### config.mk
export PLATFORM = ihp-sg13g2
export DESIGN_NAME = align_shifter_pipe
export DESIGN_NICKNAME = d
export VERILOG_FILES = /design/src/rtl/align_shifter_pipe.sv
export SDC_FILE = /design/constraint.sdc
export NUM_CORES = 1
export LEC_CHECK = 0
export BUFFER_PORTS_ARGS = -buffer_cell sg13g2_buf_2
export CORE_AREA = 25 25 189 192
export CTS_BUF_LIST = sg13g2_buf_2 sg13g2_buf_4 sg13g2_buf_8
export DETAILED_ROUTE_END_ITERATION = 7
export DIE_AREA = 0 0 214 217
export GPL_TIMING_DRIVEN = 0
export PLACE_DENSITY = 0.77
export SYNTH_ARGS = -nofsm -noshare
export SYNTH_HDL_FRONTEND = slang
export SYNTH_SLANG_ARGS = --single-unit
export TNS_END_PERCENT = 30
### constraint.sdc
create_clock -name clk -period 1.39 [get_ports clk]
set_input_delay 0.278 -clock clk [delete_from_list [all_inputs] [get_ports clk]]
set_output_delay 0.278 -clock clk [all_outputs]
set_load 0.005 [all_outputs]
### src/rtl/align_shifter_pipe.sv
// -----------------------------------------------------------------------------
// align_shifter_pipe
//
// Pipelined alignment right-shifter for the L1 operand preparer. The IN_W-bit
// mantissa is MSB-aligned into an OUT_W-bit field and shifted right by
// in_shift. Vacated high bits take the fill bit (in_sig, suppressed for a zero
// mantissa). The shift amount is split into STAGES contiguous bit groups,
// LSB group first. Each register stage applies one group, so no single
// combinational barrel spans the whole exponent-difference range.
//
// Every stage holds a valid flag and loads whenever it is empty or its
// contents move on in the same cycle, so bubbles collapse under backpressure
// and full throughput is kept while out_ready = 1.
//
// Configuration macro:
//   ALIGN_SHIFT_STICKY_EN  defined     -> sticky logic built, out_sticky live
//                          not defined -> no sticky logic, out_sticky = 0
//
// Ports:
//   clk, rst_n   clock; asynchronous active-low reset
//   flush        synchronous drop of every in-flight transaction
//   in_valid / in_ready / in_data / in_shift / in_sig / in_tag
//                input handshake, mantissa, shift amount, fill bit, tag
//   out_valid / out_ready / out_data / out_sticky / out_tag
//                output handshake, aligned result, sticky bit, tag
// -----------------------------------------------------------------------------
module align_shifter_pipe #(
  parameter int IN_W   = 26,
  parameter int OUT_W  = 50,
  parameter int SH_W   = 5,
  parameter int STAGES = 3,
  parameter int TAG_W  = 4
) (
  input  logic             clk,
  input  logic             rst_n,
  input  logic             flush,
  input  logic             in_valid,
  output logic             in_ready,
  input  logic [IN_W-1:0]  in_data,
  input  logic [SH_W-1:0]  in_shift,
  input  logic             in_sig,
  input  logic [TAG_W-1:0] in_tag,
  output logic             out_valid,
  input  logic             out_ready,
  output logic [OUT_W-1:0] out_data,
  output logic             out_sticky,
  output logic [TAG_W-1:0] out_tag
);

  // Lowest shift bit handled by stage s. The first (SH_W % STAGES) groups
  // are one bit wider, so the partition covers all SH_W bits for any legal
  // STAGES. grp_lo(STAGES) == SH_W.
  function automatic int grp_lo(input int s);
    int base;
    int extra;
    base  = SH_W / STAGES;
    extra = SH_W % STAGES;
    return s * base + ((s < extra) ? s : extra);
  endfunction

  localparam logic [OUT_W-1:0] ONES = '1;

  // Stage registers
  logic [STAGES-1:0] r_valid;
  logic [OUT_W-1:0]  r_data  [STAGES];
  logic              r_fill  [STAGES];
  logic [SH_W-1:0]   r_shift [STAGES];
  logic [TAG_W-1:0]  r_tag   [STAGES];

  // Next-value of each stage's datapath, computed from the previous stage
  logic [OUT_W-1:0]  w_nxt_data  [STAGES];
  logic              w_nxt_fill  [STAGES];
  logic [SH_W-1:0]   w_nxt_shift [STAGES];
  logic [TAG_W-1:0]  w_nxt_tag   [STAGES];

`ifdef ALIGN_SHIFT_STICKY_EN
  logic              r_sticky     [STAGES];
  logic              w_nxt_sticky [STAGES];
`endif

  // Handshake: w_ready[s] means stage s may load this cycle;
  // w_ready[STAGES] is the downstream consumer.
  logic [STAGES:0]   w_ready;
  logic [STAGES-1:0] w_load;
  logic              w_in_ready;

  // ---------------------------------------------------------------------------
  // Per-stage shift datapath
  // ---------------------------------------------------------------------------
  for (genvar s = 0; s < STAGES; s++) begin : g_stage
    localparam int LO = grp_lo(s);
    localparam int HI = grp_lo(s + 1);
    // Shift bits [HI-1:LO] belong to this stage; masking keeps them at their
    // binary weight so the stage shifts by exactly that group's contribution.
    localparam logic [SH_W-1:0] GMASK =
      SH_W'(((64'd1 << HI) - 64'd1) & ~((64'd1 << LO) - 64'd1));

    logic [OUT_W-1:0] w_d_in;
    logic             w_f_in;
    logic [SH_W-1:0]  w_sh_in;
    logic [TAG_W-1:0] w_tag_in;
    logic [SH_W-1:0]  w_amt;

    if (s == 0) begin : g_first
      assign w_d_in   = OUT_W'(in_data) << (OUT_W - IN_W);
      // A zero mantissa must give an all-zero result, so the fill is gated.
      assign w_f_in   = in_sig & (|in_data);
      assign w_sh_in  = in_shift;
      assign w_tag_in = in_tag;
    end else begin : g_next
      assign w_d_in   = r_data[s-1];
      assign w_f_in   = r_fill[s-1];
      assign w_sh_in  = r_shift[s-1];
      assign w_tag_in = r_tag[s-1];
    end

    assign w_amt = w_sh_in & GMASK;

    // Right shift with fill: an amount of OUT_W or more leaves only fill bits,
    // because both shifted terms become zero and the fill mask becomes full.
    assign w_nxt_data[s]  = (w_d_in >> w_amt) | ({OUT_W{w_f_in}} & ~(ONES >> w_amt));
    assign w_nxt_fill[s]  = w_f_in;
    assign w_nxt_shift[s] = w_sh_in;
    assign w_nxt_tag[s]   = w_tag_in;

`ifdef ALIGN_SHIFT_STICKY_EN
    // Partial sticky: OR of the bits this stage pushes below bit 0. Fill bits
    // can only be lost once the total shift exceeds OUT_W, which implies a
    // non-zero mantissa, so the accumulated value still equals the OR of the
    // original extended operand's low bits.
    logic w_st_in;
    if (s == 0) begin : g_st_first
      assign w_st_in = 1'b0;
    end else begin : g_st_next
      assign w_st_in = r_sticky[s-1];
    end
    assign w_nxt_sticky[s] = w_st_in | (|(w_d_in & ~(ONES << w_amt)));
`endif
  end

  // ---------------------------------------------------------------------------
  // Elastic handshake: a stage can load when it is empty or when its own
  // contents are moving on, which reduces to an OR chain back from out_ready.
  // ---------------------------------------------------------------------------
  always_comb begin
    // NOTE: every variable gets a default first so no path leaves it unassigned
    // and no latch is inferred.
    w_ready = '0;
    w_load  = '0;
    w_ready[STAGES] = out_ready;
    for (int s = STAGES - 1; s >= 0; s--) begin
      w_ready[s] = !r_valid[s] || w_ready[s+1];
    end
    w_in_ready = w_ready[0] && !flush;
    w_load[0]  = in_valid && w_in_ready;
    for (int s = 1; s < STAGES; s++) begin
      w_load[s] = r_valid[s-1] && w_ready[s];
    end
  end

  assign in_ready = w_in_ready & rst_n;

  // ---------------------------------------------------------------------------
  // Stage registers
  // ---------------------------------------------------------------------------
  always_ff @(posedge clk or negedge rst_n) begin
    if (!rst_n) begin
      r_valid <= '0;
      // NOTE: the datapath registers are reset too, because the last stage
      // drives out_data/out_tag directly and those must read 0 out of reset.
      for (int s = 0; s < STAGES; s++) begin
        r_data[s]  <= '0;
        r_fill[s]  <= 1'b0;
        r_shift[s] <= '0;
        r_tag[s]   <= '0;
      end
    end else begin
      for (int s = 0; s < STAGES; s++) begin
        // NOTE: non-blocking assignments so every stage samples the values
        // its predecessor held before this edge.
        if (flush) begin
          r_valid[s] <= 1'b0;
        end else if (w_ready[s]) begin
          r_valid[s] <= w_load[s];
        end
        if (w_load[s]) begin
          r_data[s]  <= w_nxt_data[s];
          r_fill[s]  <= w_nxt_fill[s];
          r_shift[s] <= w_nxt_shift[s];
          r_tag[s]   <= w_nxt_tag[s];
        end
      end
    end
  end

`ifdef ALIGN_SHIFT_STICKY_EN
  always_ff @(posedge clk or negedge rst_n) begin
    if (!rst_n) begin
      for (int s = 0; s < STAGES; s++) begin
        r_sticky[s] <= 1'b0;
      end
    end else begin
      for (int s = 0; s < STAGES; s++) begin
        if (w_load[s]) begin
          r_sticky[s] <= w_nxt_sticky[s];
        end
      end
    end
  end

  assign out_sticky = r_sticky[STAGES-1];
`else
  assign out_sticky = 1'b0;
`endif

  assign out_valid = r_valid[STAGES-1];
  assign out_data  = r_data[STAGES-1];
  assign out_tag   = r_tag[STAGES-1];

endmodule

==> results.yml, run 1 <==
final_layout:
  design_area_sq_mm: 0.0158
  layout.nets: 914
  antenna_cells: 0
  final_cells: 884
  drive_gt1_share_pct: 23.1
  utilization_pct: 59.7
  syn_to_final_growth_pct: 20.0
  num-fill-cells: 1322
clocking:
  cts.htree.levels: 5
  cts_made_buffers: 49
  ctsHoldBuffers: 0
  clk_path_buf_depth: 3
  numClockSinks: 141
  clk_latency_ns: 0.30
  cts_tree: "done"
  path_clk_slew_ns: 0.03
  cts-root-buf: "buf_8"
floorplanning:
  die_x_microns: 214
  ios: 98
  die_h_microns: 217
  initial_utilization_pct: 49.7
  row_count: 43
  core_area_sq_mm: 0.0265
  taps: 0
  die_area_sq_mm: 0.0464
power:
  power.density_mw_per_mm2: 869
  p_leak_nw: 790
  ir_drop_mv: 9.53
detailed_routing:
  drtAntennaViolNets: 0
  wire_per_inst_microns: 30.3
  wirelength_microns: 26800
  drtIter0Drc: 448
  vias: 5577
  firstDrtPassIters: 5
  drc: 0
  via_per_inst: 6.31
outcome:
  violations: "fanout limit"
  outcome: "finished, violations left"
synthesis:
  synth_area_sq_mm: 0.0132
  ys.flop_type: "dfrbpq_1"
  synth-simple-area-share_pct: 10.3
  synth.distinct_cells: 26
  syn_nets: 695
  synth_compound_area_share_pct: 11.5
  synth_seq_area_share_pct: 52.3
  avgSynthCellArea_sq_um: 20.2
  synth_comb_area_leader: "multiplexers"
  synth.mux.area_fraction_pct: 19.5
  synthXorXnorAreaFrac_pct: 0
  ys_ff_latch: 141
  synthCells: 654
  yosysWarnings: 1
timing:
  maxSlewViolCount: 0
  rsz0062_at_grt: "no"
  clock_skew_ns: 0.00603
  worst_pin_slew_ns: 0.309
  worst_hold_slack_ns: 0.123
  final.setup.worst_slack_ns: 0.0836
  drv_fanout: 1
  post-route-min-period_ns: 1.31
  setup_violations: 0
  timing.slew.headroom_pct: 87.7
  hold_violations: 0
  fin_crit_sh_pct: 94.0
  fmax_ghz: 0.765
setup_path:
  reg2reg_depth: 6
  cp_max_fo: 8
  cp-start-kind: "flop"
  critical_path_arrival_ns: 1.49
  cp.required_ns: 1.57
  critPathKind: "reg2reg"
  endpoint_kind: "flop"
global_route:
  grt_pass1_wl_microns: 40400
  grt.overflow.total: 0
  track_usage_pct: 7.59
  antenna_found_initial: 0
  grt_pass1_vias: 5915
  grt_max_degree: 17
placed_design:
  finalWeightedCongestion: 0.558
  dp_cells: 821
  dpl_cell_area_sq_mm: 0.0146
  place_hpwl_microns: 21300
  post-place-ws_ns: -0.228
  port_buffers: 94
min_path:
  hp-class: "in2reg"
  worstHoldPathCells: 2
flow_run:
  maxCapViolations: 0
-- worst max-delay path, cell delays in order (launching register included) --
cell	delay, ns
dfrbpq_1	0.20
nand3b_1	0.16
o21ai_1	0.16
buf_8	0.15
buf_16	0.08
buf_1	0.22
mux2_1	0.22
-- logic make-up (layout without fill, tap and decap cells) --
group	count (synthesis)	in the layout
AND/OR/NAND/NOR	171	171
AO/OA/AOI/OAI	165	165
buffers and inverters	66	296
multiplexers	110	110
flip-flops	141	141
other	1	1
-- where the power goes --
| part | total [mW] | switching [mW] | internal [mW] |
|---|---|---|---|
| combinational | 2.37 | 1.11 | 1.26 |
| clock | 3.89 | 1.29 | 2.60 |
| sequential | 7.50 | 0.549 | 6.95 |
| total | 13.8 | 2.95 | 10.8 |
-- final cells by class --
class	count	area, sq um	share of cell area, %
buffer	56	769	4.86
timing repair buffer	168	1420	8.94
clock inverter	13	70.8	0.447
inverter	10	54.4	0.344
clock buffer	49	1160	7.30
sequential	141	6910	43.6
tie	1	7.26	0.0458
multi-input combinational	446	5460	34.5
-- flip-flops by register name, indices dropped and copies added (netlist names) --
signal            flops
g_stage.w_d_in       70
g_stage.w_f_in        2
g_stage.w_sh_in       4
g_stage.w_tag_in      8
out_data             50
out_tag               4
r_valid               3
-- final timing paths --
path                         startpoint               endpoint  slack [ns]
max                          r_valid[2]  g_stage[1].w_d_in[24]        0.08
min                               flush             r_valid[2]        0.12
max reg2reg                  r_valid[2]  g_stage[1].w_d_in[24]        0.08
min reg2reg                out_data[24]           out_data[24]        0.28
max in group asynchronous         rst_n  g_stage[2].w_d_in[32]        0.36
min in group asynchronous         rst_n  g_stage[2].w_d_in[24]        0.49
-- Yosys cell counts, types with 3 or more instances --
| cell type | instances | area share [%] |
|---|---|---|
| and2_1 | 28 | 1.9 |
| mux2_1 | 80 | 11 |
| mux4_1 | 29 | 8.4 |
| nor2b_1 | 11 | 0.76 |
| nand3_1 | 6 | 0.41 |
| buf_4 | 5 | 0.55 |
| buf_16 | 3 | 1.0 |
| nor2_1 | 15 | 0.82 |
| buf_2 | 27 | 1.9 |
| nand2b_1 | 3 | 0.21 |
| nor4_1 | 6 | 0.49 |
| nand2_1 | 98 | 5.4 |
| dfrbpq_1 | 141 | 52 |
| o21ai_1 | 93 | 6.4 |
| a22oi_1 | 8 | 0.66 |
| inv_1 | 10 | 0.41 |
| buf_1 | 11 | 0.60 |
| buf_8 | 10 | 1.8 |
| a21oi_1 | 63 | 4.3 |
-- metrics by stage --
step / setup TNS, ns / total power, mW
floorplan: 0 / 8.76
global placement: -107.51 / 9.78
CTS: 0 / 13.8
global route: 0 / 14.3
detailed placement: -12.71 / 9.91
finish: 0 / 13.8
-- routing by layer --
layer   vias up  part of all wire [%]  GRT usage (%)  routed length (microns)
Metal1     2916                     -              -                        -
Metal2     2532                    49           17.3                    13000
Metal3      125                    48           13.1                    12900
Metal4        4                   3.1          0.279                      838
Metal5        -                 0.063              0                       17
-- cell usage in the layout, fill, tap and decap left out, types with 3 or more instances in the layout --
cell | Yosys | layout
buf_2 | 27 | 135
dfrbpq_1 | 141 | 141
buf_4 | 5 | 5
mux2_1 | 80 | 80
buf_16 | 3 | 3
a21oi_1 | 63 | 63
nor2b_1 | 11 | 11
nand3_1 | 6 | 6
and2_1 | 28 | 28
buf_1 | 11 | 71
mux4_1 | 29 | 29
nand2b_1 | 3 | 3
a22oi_1 | 8 | 8
inv_1 | 10 | 23
nand2_1 | 98 | 98
nor2_1 | 15 | 15
nor4_1 | 6 | 6
buf_8 | 10 | 59
o21ai_1 | 93 | 93
-- what timing repair did --
| action | CTS | global route |
|---|---|---|
| gates resized for setup | 4 | 10 |
| pin swaps | 0 | 1 |
| setup endpoints to repair | 58 | 55 |
| setup buffers | 0 | 1 |
(Power assumes the default switching activity.)
==> run 2: changes to the inputs <==
- RECOVER_POWER: not set -> 100
==> run 2 against run 1 <==
  * Power is 1.0% lower
  * Clock-buffer cell count is the same
  * The run still ends with fanout limit unresolved
  * Register-to-register slack better by 0.02 ns
==> results.yml, run 2 (synthesis gave the netlist of run 1 again) <==
outcome:
  outcome: "finished, violations left"
  violations: "fanout limit"
setup_path:
  cp_max_fo: 8
  cp.required_ns: 1.57
  critPathKind: "reg2reg"
  cp_common_cell: "buf_2"
  cp_cell_sequence: "buf_8, buf_2, buf_1, buf_2, buf_2, buf_1, nor2b_1, a22oi_1, o21ai_1"
  critical_path_arrival_ns: 1.47
  cpPeakStageDelay_ns: 0.18
  slowest_stage: "dfrbpq_1"
  cp-start-kind: "flop"
  endpoint_kind: "flop"
power:
  power.density_mw_per_mm2: 871
  p_leak_nw: 791
  ir_drop_mv: 10.1
clocking:
  numClockSinks: 141
  ctsHoldBuffers: 0
  cts.htree.levels: 5
  cts-root-buf: "buf_8"
  clk_latency_ns: 0.30
  clk_path_buf_depth: 3
  path_clk_slew_ns: 0.03
  cts_tree: "done"
  cts_made_buffers: 49
final_layout:
  seq_area_sq_mm: 0.00691
  drive_gt1_share_pct: 14.9
  num-fill-cells: 1359
  syn_to_final_growth_pct: 18.4
  utilization_pct: 58.9
  antenna_cells: 0
  layout.nets: 914
  final_cell_mix: "142 x buf_1, 141 x dfrbpq_1, 98 x nand2_1"
  largest_reg_flops: 70
  mostFrequentLayoutCell: "buf_1"
  multi_input_area_sq_mm: 0.00545
placed_design:
  port_buffers: 94
  place_hpwl_microns: 21300
  finalWeightedCongestion: 0.558
timing:
  post-route-min-period_ns: 1.29
  setup_violations: 0
  worst_pin_slew_ns: 0.307
  maxSlewViolCount: 0
  timing.slew.headroom_pct: 87.7
  fmax_ghz: 0.775
  fin_crit_sh_pct: 92.8
  hold_violations: 0
  drv_fanout: 1
  worst_hold_slack_ns: 0.125
  rsz0062_at_grt: "no"
  clock_skew_ns: 0.00525
global_route:
  grt_max_degree: 17
  track_usage_pct: 7.59
  grt.overflow.total: 0
  grt_pass1_vias: 5915
  antenna_found_initial: 0
  grt_pass1_wl_microns: 40400
floorplanning:
  initial_utilization_pct: 49.7
  taps: 0
  row_count: 43
  die_x_microns: 214
  die_h_microns: 217
  die_area_sq_mm: 0.0464
  ios: 98
  core_area_sq_mm: 0.0265
detailed_routing:
  drc: 0
  drtAntennaViolNets: 0
  wire_per_inst_microns: 30.2
  via_per_inst: 6.34
  vias: 5608
  wirelength_microns: 26700
  drtIter0Drc: 403
  firstDrtPassIters: 4
min_path:
  hp-class: "in2reg"
flow_run:
  maxCapViolations: 0
-- run 2: what timing repair did --
item,in CTS,in global routing
endpoints found under the setup margin,58,55
pin swaps,0,1
gates resized for setup,4,10
setup buffers,0,1
-- run 2: path summary, 6_finish.rpt --
| kind | cells past startpoint | startpoint | slack [ns] | end |
|---|---|---|---|---|
| setup / recovery | 9 | g_stage[1].w_sh_in[2] | 0.1 | g_stage[2].w_d_in[17] |
| hold / removal | 2 | flush | 0.12 | r_valid[2] |
| max in group asynchronous | 5 | rst_n | 0.37 | g_stage[2].w_d_in[32] |
| min in group asynchronous | 3 | rst_n | 0.49 | g_stage[2].w_d_in[24] |
| hold reg to reg | 2 | out_data[15] | 0.28 | out_data[15] |
| setup reg to reg | 9 | g_stage[1].w_sh_in[2] | 0.1 | g_stage[2].w_d_in[17] |
-- run 2: where the power goes --
group / internal [mW] / switching [mW]
Sequential: 6.95 / 0.541
Combinational: 1.13 / 1.10
Clock: 2.60 / 1.29
Total: 10.7 / 2.93
-- run 2: routing by layer --
layer	up-vias	track usage (%)	wire length, microns
Metal5	-	0	0
Metal4	0	0.279	934
Metal3	130	13.1	12900
Metal2	2557	17.3	12800
Metal1	2921	-	-
-- run 2: critical path, delay by kind of cell, from the launching register on --
kind            cells  cell delay (ns)
compound gates      2             0.20
flops               1             0.18
simple gates        1             0.06
buf+inv             6             0.73
-- run 2: cell type report --
type / instances / share of cell area [%]
buffer: 56 / 4.24
clock buffer: 49 / 7.40
clock inverter: 13 / 0.453
inverter: 10 / 0.348
multi-input combinational: 446 / 34.9
sequential: 141 / 44.2
tie: 1 / 0.0464
timing repair buffer: 168 / 8.41
-- run 2: stage by stage --
step           area, sq um  TNS, ns  setup WS, ns  instances  power (mW)
2_1_floorplan        13200        0         0.339        654        8.76
3_3_place_gp         14000  -107.51        -0.994        748        9.78
3_5_place_dp         14600   -12.71        -0.228        821        9.91
4_1_cts              15800        0       0.00280        883        13.8
5_1_grt              15600        0       0.00810        884        14.2
6_report             15600        0        0.0995        884        13.6
